==> src/rtl/tag_alloc_ctrl_pkg.sv <==
// Shared rename constants for the regfile, ROB and tag allocator.
package tag_alloc_ctrl_pkg;

  localparam int robSize  = 16;
  localparam int tagWidth = 5;
  localparam int regWidth = 5;

  localparam logic [tagWidth-1:0] emptyTag = tagWidth'(robSize);
  localparam logic [regWidth-1:0] emptyReg = '0;
  localparam logic [tagWidth:0]   robCount = (tagWidth+1)'(robSize);

  // Ring-pointer increment; wrap is explicit so robSize need not be 2^n.
  function automatic logic [tagWidth-1:0] next_ptr(input logic [tagWidth-1:0] p);
    return (p == tagWidth'(robSize - 1)) ? '0 : p + 1'b1;
  endfunction

endpackage

==> src/rtl/tag_alloc_ctrl.sv <==
// Rename-tag allocator: hands out ROB tags in ring order at the tail and
// retires them in order at the head. Out-of-order or empty commits are
// dropped and latch a sticky error flag.
module tag_alloc_ctrl
  import tag_alloc_ctrl_pkg::*;
(
  input  logic                clk,
  input  logic                rst,
  input  logic                rdy,
  input  logic                clear,
  input  logic                issue_valid,
  input  logic [regWidth-1:0] issue_rd,
  output logic                issue_ready,
  output logic [tagWidth-1:0] alloc_tag,
  output logic [regWidth-1:0] reg_to_rename,
  output logic [tagWidth-1:0] tag_rename,
  input  logic                commit_valid,
  input  logic [tagWidth-1:0] commit_tag,
  output logic [tagWidth-1:0] head_tag,
  output logic [tagWidth:0]   count,
  output logic                empty,
  output logic                full,
  output logic                err
);

  logic [tagWidth-1:0] r_head;
  logic [tagWidth-1:0] r_tail;
  logic [tagWidth:0]   r_count;
  logic                r_err;

  logic w_active;
  logic w_empty;
  logic w_full;
  logic w_issue_ready;
  logic w_issue_fire;
  logic w_commit_fire;
  logic w_commit_bad;

  // Ready/fire qualification; a full pool stays full even if a commit
  // frees a slot this cycle, which keeps issue_ready off the commit path.
  always_comb begin
    w_active      = rdy && !clear;
    w_empty       = (r_count == '0);
    w_full        = (r_count == robCount);
    w_issue_ready = w_active && !w_full;
    w_issue_fire  = issue_valid && w_issue_ready;
    w_commit_fire = w_active && commit_valid && !w_empty && (commit_tag == r_head);
    w_commit_bad  = w_active && commit_valid && (w_empty || (commit_tag != r_head));
  end

  // Output decode, all combinational from state and current inputs.
  always_comb begin
    issue_ready   = w_issue_ready;
    alloc_tag     = w_issue_ready ? r_tail : emptyTag;
    reg_to_rename = (w_issue_fire && (issue_rd != emptyReg)) ? issue_rd : emptyReg;
    tag_rename    = w_issue_fire ? r_tail : emptyTag;
    head_tag      = w_empty ? emptyTag : r_head;
    count         = r_count;
    empty         = w_empty;
    full          = w_full;
    err           = r_err;
  end

  // Pointer/count/error state; rst beats clear, clear beats issue/commit.
  always_ff @(posedge clk) begin
    if (rst) begin
      r_head  <= '0;
      r_tail  <= '0;
      r_count <= '0;
      r_err   <= 1'b0;
    end else if (rdy) begin
      if (clear) begin
        r_head  <= '0;
        r_tail  <= '0;
        r_count <= '0;
      end else begin
        if (w_issue_fire)  r_tail <= next_ptr(r_tail);
        if (w_commit_fire) r_head <= next_ptr(r_head);
        if (w_issue_fire && !w_commit_fire)      r_count <= r_count + 1'b1;
        else if (!w_issue_fire && w_commit_fire) r_count <= r_count - 1'b1;
        if (w_commit_bad) r_err <= 1'b1;
      end
    end
  end

endmodule
==> config.mk <==
export PLATFORM = asap7
export DESIGN_NAME = tag_alloc_ctrl
export DESIGN_NICKNAME = d
export VERILOG_FILES = /design/src/rtl/tag_alloc_ctrl_pkg.sv /design/src/rtl/tag_alloc_ctrl.sv
export SDC_FILE = /design/constraint.sdc
export NUM_CORES = 1
export LEC_CHECK = 0
export ABC_AREA = 0
export BUFFER_PORTS_ARGS = -buffer_cell BUFx2_ASAP7_75t_R
export CAP_MARGIN = 20
export CELL_PAD_IN_SITES_DETAIL_PLACEMENT = 1
export CELL_PAD_IN_SITES_GLOBAL_PLACEMENT = 2
export CORE_ASPECT_RATIO = 0.5
export CORE_MARGIN = 1.5
export CORE_UTILIZATION = 34
export CORNER = WC
export CTS_CLUSTER_SIZE = 28
export DETAILED_ROUTE_END_ITERATION = 6
export PLACE_DENSITY = 0.95
export SYNTH_ARGS = -nofsm -noshare
export SYNTH_HDL_FRONTEND = slang
export SYNTH_SLANG_ARGS = --single-unit
==> constraint.sdc <==
# times in ps, capacitances in fF
create_clock -name clk -period 1135 [get_ports clk]
set_input_delay 227 -clock clk [delete_from_list [all_inputs] [get_ports clk]]
set_output_delay 227 -clock clk [all_outputs]
set_load 5 [all_outputs]
== Word level (Yosys, flattened, before mapping) ==
Cells that the tools add are included.
Word-level totals
  word-level logic and storage cells: 52
  output and inout port bits: 30
  bits of input ports: 16
  register bits after elaboration: 17
Operators by class
  reductions and logical operators: 25
  multiplexer cells: 13
  bitwise gates (word level): 1
  $add $sub $neg: 4
  equality and inequality tests: 5
Operator list (number)
  2-to-1 mux 5 bit: 10
  2-to-1 mux 6 bit: 3
  adder 5 x 1 -> 5 bit, second input constant: 2
  == test 5 x 4 -> 1 bit, second input constant: 2
  logical AND 1 bit: 10
  adder 6 x 1 -> 6 bit, second input constant: 1
  == test 6 x 5 -> 1 bit, second input constant: 1
  logical NOT 6 bit: 1
  AND reduction 2 bit: 3
  subtractor 6 x 1 -> 6 bit, second input constant: 1
  == test 5 bit: 1
  logical NOT 1 bit: 5
  inequality test 5 bit: 1
  nonzero test 5 bit: 1
  nonzero test 2 bit: 2
  AND reduction 3 bit: 1
  nonzero test 3 bit: 1
  logical OR 1 bit: 1
  NOT 1 bit: 1

== Longest topological paths before layout ==
  depth in word-level cells: 9
  mapped depth: 13
  depth with buffers taken out: 11

== Worst setup path before layout ==
No wires, ideal clock.
  path type: input to register
  start: input port rdy
  end: register r_count[2] (netlist: count[2])
  setup slack: 421.2 ps
  stages: 12
  data required time: 1127.1 ps
  library setup time: 7.9 ps
  path buffers: 3
  data arrival time: 705.8 ps
  path through: BUFx2 > AND3x1 > BUFx2 > AND2x4 > AND2x4 > INVx1 > FAx1 > INVx1 > AO21x1 > AO221x1 > OA211x2 > BUFx6f
Between the ends
  longest elaborated chain between the ends: 8
  elaborated cells between the ends (all ways): 14
  classes of those cells: 2 x mux; 12 x reduce/logical
RTL lines
  from (decl): line tag_alloc_ctrl.sv:9  | input logic rdy,
  logical AND 1 bit: line tag_alloc_ctrl.sv:42  | w_active = rdy && !clear;
  logical AND 1 bit (3 in a row): line tag_alloc_ctrl.sv:47  | w_commit_fire = w_active && commit_valid && !w_empty && (commit_tag == r_head);
  logical NOT 1 bit: line tag_alloc_ctrl.sv:79  | if (w_issue_fire && !w_commit_fire) r_count <= r_count + 1'b1;
  logical AND 1 bit: line tag_alloc_ctrl.sv:79
  nonzero test 3 bit (no source line) / 2-to-1 mux 6 bit (equally long branches)
  AND reduction 2 bit (no source line) / 2-to-1 mux 6 bit (equally long branches)
  to (signal assigned): line tag_alloc_ctrl.sv:79
  to (signal assigned): line tag_alloc_ctrl.sv:80  | else if (!w_issue_fire && w_commit_fire) r_count <= r_count - 1'b1;
  to (decl): line tag_alloc_ctrl.sv:28  | logic [tagWidth:0] r_count;
Parallel ways exist; a longest one is shown, timed or not.
A chain may end at the register's enable or synchronous reset.

== Worst setup path in the final report ==
  start: input port clear
  end: output port tag_rename[0]
Between the ends
  longest elaborated chain between the ends: 5
RTL lines
  from (decl): line tag_alloc_ctrl.sv:10  | input logic clear,
  logical NOT 1 bit: line tag_alloc_ctrl.sv:42
  logical AND 1 bit: line tag_alloc_ctrl.sv:42
  logical AND 1 bit: line tag_alloc_ctrl.sv:45  | w_issue_ready = w_active && !w_full;
  logical AND 1 bit: line tag_alloc_ctrl.sv:46  | w_issue_fire = issue_valid && w_issue_ready;
  2-to-1 mux 5 bit: line tag_alloc_ctrl.sv:56  | tag_rename = w_issue_fire ? r_tail : emptyTag;
  to (decl): line tag_alloc_ctrl.sv:16  | output logic [tagWidth-1:0] tag_rename,
No other way between the ends.

==> reports/metrics.yaml <==
timing:
  setup_tns_ps: 0
  drv_slew: 0
  rsz0062_at_grt: "false"
  worstMarginPinSlew_ps: 141
  fin_worst_skew_ps: 4.35
  finalCritPeriodShare_pct: 66.7
  setup_viol: 0
  hold_viol: 0
  clock.fmax_mhz: 1320
  relSlewSlack_pct: 55.9
  min_period_ps: 757
global_routing:
  grt_pass1_vias: 1673
  grt-ovfl-total: 0
  grt.total_usage_pct: 5.23
  grt_pass1_wl_um: 795
  grt_max_degree: 12
cts:
  cts_buffer_depth: 2
  cts_setup_buffers: 0
  clk_latency_ps: 75
  cts_htree_levels: 1
  ctsResizeCount: 0
  cts_buffers: 3
  holdBufCountCts: 0
  cts_tree: "done"
  clock_sinks: 17
  cts-root-buf: "BUFx4"
  path_clk_slew_ps: 36
cells_and_area:
  syn_to_final_growth_pct: 15.9
  layout_commonest_cell: "BUFx2"
  final_cell_mix: "BUFx2, INVx1, AND3x1, DFFHQNx1, AND2x2"
  antenna_cells: 0
  instances_no_fill: 246
  drive_above_1_share_pct: 47.1
  nNetsFinal: 226
  nFillCells: 371
  fin_area_um2: 23.9
route:
  via_per_inst: 6.70
  wl_m2_um: 189
  first_pass_iters: 4
  drtAntennaViolNets: 0
  routedWlPerCell_um: 2.04
  vias: 1649
  wl_m4_um: 32
  wl_m3_um: 239
  drt_wl_total_um: 501
  drt-initial-drc-count: 35
  drc: 0
placement:
  gp_congestion: 0.512
  dp_cells: 242
  io_buffers: 45
  dp_hpwl_um: 414
  post_dp_cell_area_um2: 23.2
power:
  power.share.clock_pct: 41.7
  power.internal_uw: 27.9
  switching_share_pct: 26.2
  pwr-share-seq_pct: 38.2
  power.switching_uw: 10.0
  leakage_uw: 0.344
  comb_power_share_pct: 20.1
  max-vdd-ir-drop_v: 0.000831
  powerDensity_mw_per_mm2: 1600
logic_synthesis:
  syn-num-nets: 195
  yosysSeqAreaShare_pct: 24.0
  synth_seq_cells: 17
  async_reset_ff_share_pct: 0
  synth-main-ff-cell: "DFFHQNx1"
  syn_area_per_cell_um2: 0.116
  netlist_instances: 178
  synthesis.area_um2: 20.7
  ys_types: 34
  yosysWarnings: 1
floorplan:
  core_um2: 56.2
  start_util_pct: 36.7
  row_count: 19
  fp.dieW_um: 14.0
  die_h_um: 8.51
  dieArea_um2: 119
  ios: 46
critical_path:
  cp.required_ps: 908
  worstPathMaxFanout: 11
  cp-end-kind: "primary output"
  arrival_ps: 530
  r2r_slack_ps: 502
  critPathKind: "input pin to primary output"
  cp-start-kind: "input pin"
worst_hold_path:
  hold_path.class: "register to register"
status:
  status: "finished, final reports clean"
run:
  cap_violations: 0
sequential cells by signal, summed over array words and instances (netlist names):
signal  flops
r_tail      5
r_head      5
count       6
err         1
Yosys cell counts, types with 3 or more instances:
cell type / n / area [µm²]
BUFx2: 11 / 0.802
AO221x1: 6 / 0.875
OR2x2: 3 / 0.262
OA211x2: 10 / 1.17
OR4x1: 5 / 0.510
AND3x1: 18 / 1.57
AOI21x1: 3 / 0.350
OR3x1: 6 / 0.525
AND4x1: 4 / 0.408
AO21x1: 7 / 0.612
OA21x2: 5 / 0.510
XOR2x2: 5 / 0.802
NAND2x1: 5 / 0.437
INVx1: 25 / 1.09
BUFx6f: 6 / 0.875
DFFHQNx1: 17 / 4.96
NOR2x1: 7 / 0.612
AND2x2: 11 / 0.962
stage by stage:
step / util, % / total power [µW] / worst slack, ps / hold WS, ps
CTS: 42.6 / 38.3 / 378 / 80.1
floorplan: - / 21.1 / 421 / 76.1
global route: 42.6 / 39.1 / 361 / 84.4
global placement: 41.2 / 22.8 / 382 / 78.7
finish: 42.6 / 38.2 / 378 / 79.1
detailed placement: 41.2 / 22.9 / 371 / 79.9
critical path: stages:
cell	delay (ps)
BUFx2	36
INVx2	33
AND3x1	88
NAND2x2	57
NOR2x1	34
BUFx2	51
kinds of logic after synthesis:
logic type,after synthesis,share of synthesized area (%)
xor+xnor,8,6.28
flops,17,24.0
simple gates,68,31.8
fa+ha+maj,1,0.988
buf+inv,49,15.9
compound gates,35,21.0
final timing paths:
check                                              to  depth (start not counted)             startpoint
worst max-delay path                    tag_rename[0]                          6                  clear
worst min-delay path                 err$_SDFFE_PP0P_                          1       err$_SDFFE_PP0P_
worst max register to register  count[4]$_SDFFE_PP0P_                         11  count[2]$_SDFFE_PP0P_
worst min register to register       err$_SDFFE_PP0P_                          1       err$_SDFFE_PP0P_
power by group through the flow:
stage | Combinational [µW] | Clock [µW] | Sequential, µW
after floorplan | 6.13 | 0 | 15.0
after global placement | 7.63 | 0 | 15.2
after detailed placement | 7.69 | 0 | 15.2
after CTS | 7.73 | 16.0 | 14.6
after global routing | 8.04 | 16.4 | 14.6
final | 7.69 | 15.9 | 14.6
layer usage:
layer	vias up	share of wire [%]	track usage (%)
M1	651	-	-
M2	868	38	10.5
M3	90	48	11.0
M4	40	6.4	1.53
M5	0	8.0	2.48
M6	0	0	0
M7	-	0	0
layout make-up:
type / instances / area, µm² / share of cell area (%)
Sequential cell: 17 / 4.96 / 20.7
Tap cell: 38 / 1.11 / 4.63
Inverter: 30 / 1.44 / 6.03
Clock buffer: 4 / 0.744 / 3.11
Timing Repair Buffer: 45 / 3.28 / 13.7
Multi-Input combinational cell: 112 / 12.4 / 51.8
Power figures use the tool's default switching activity.
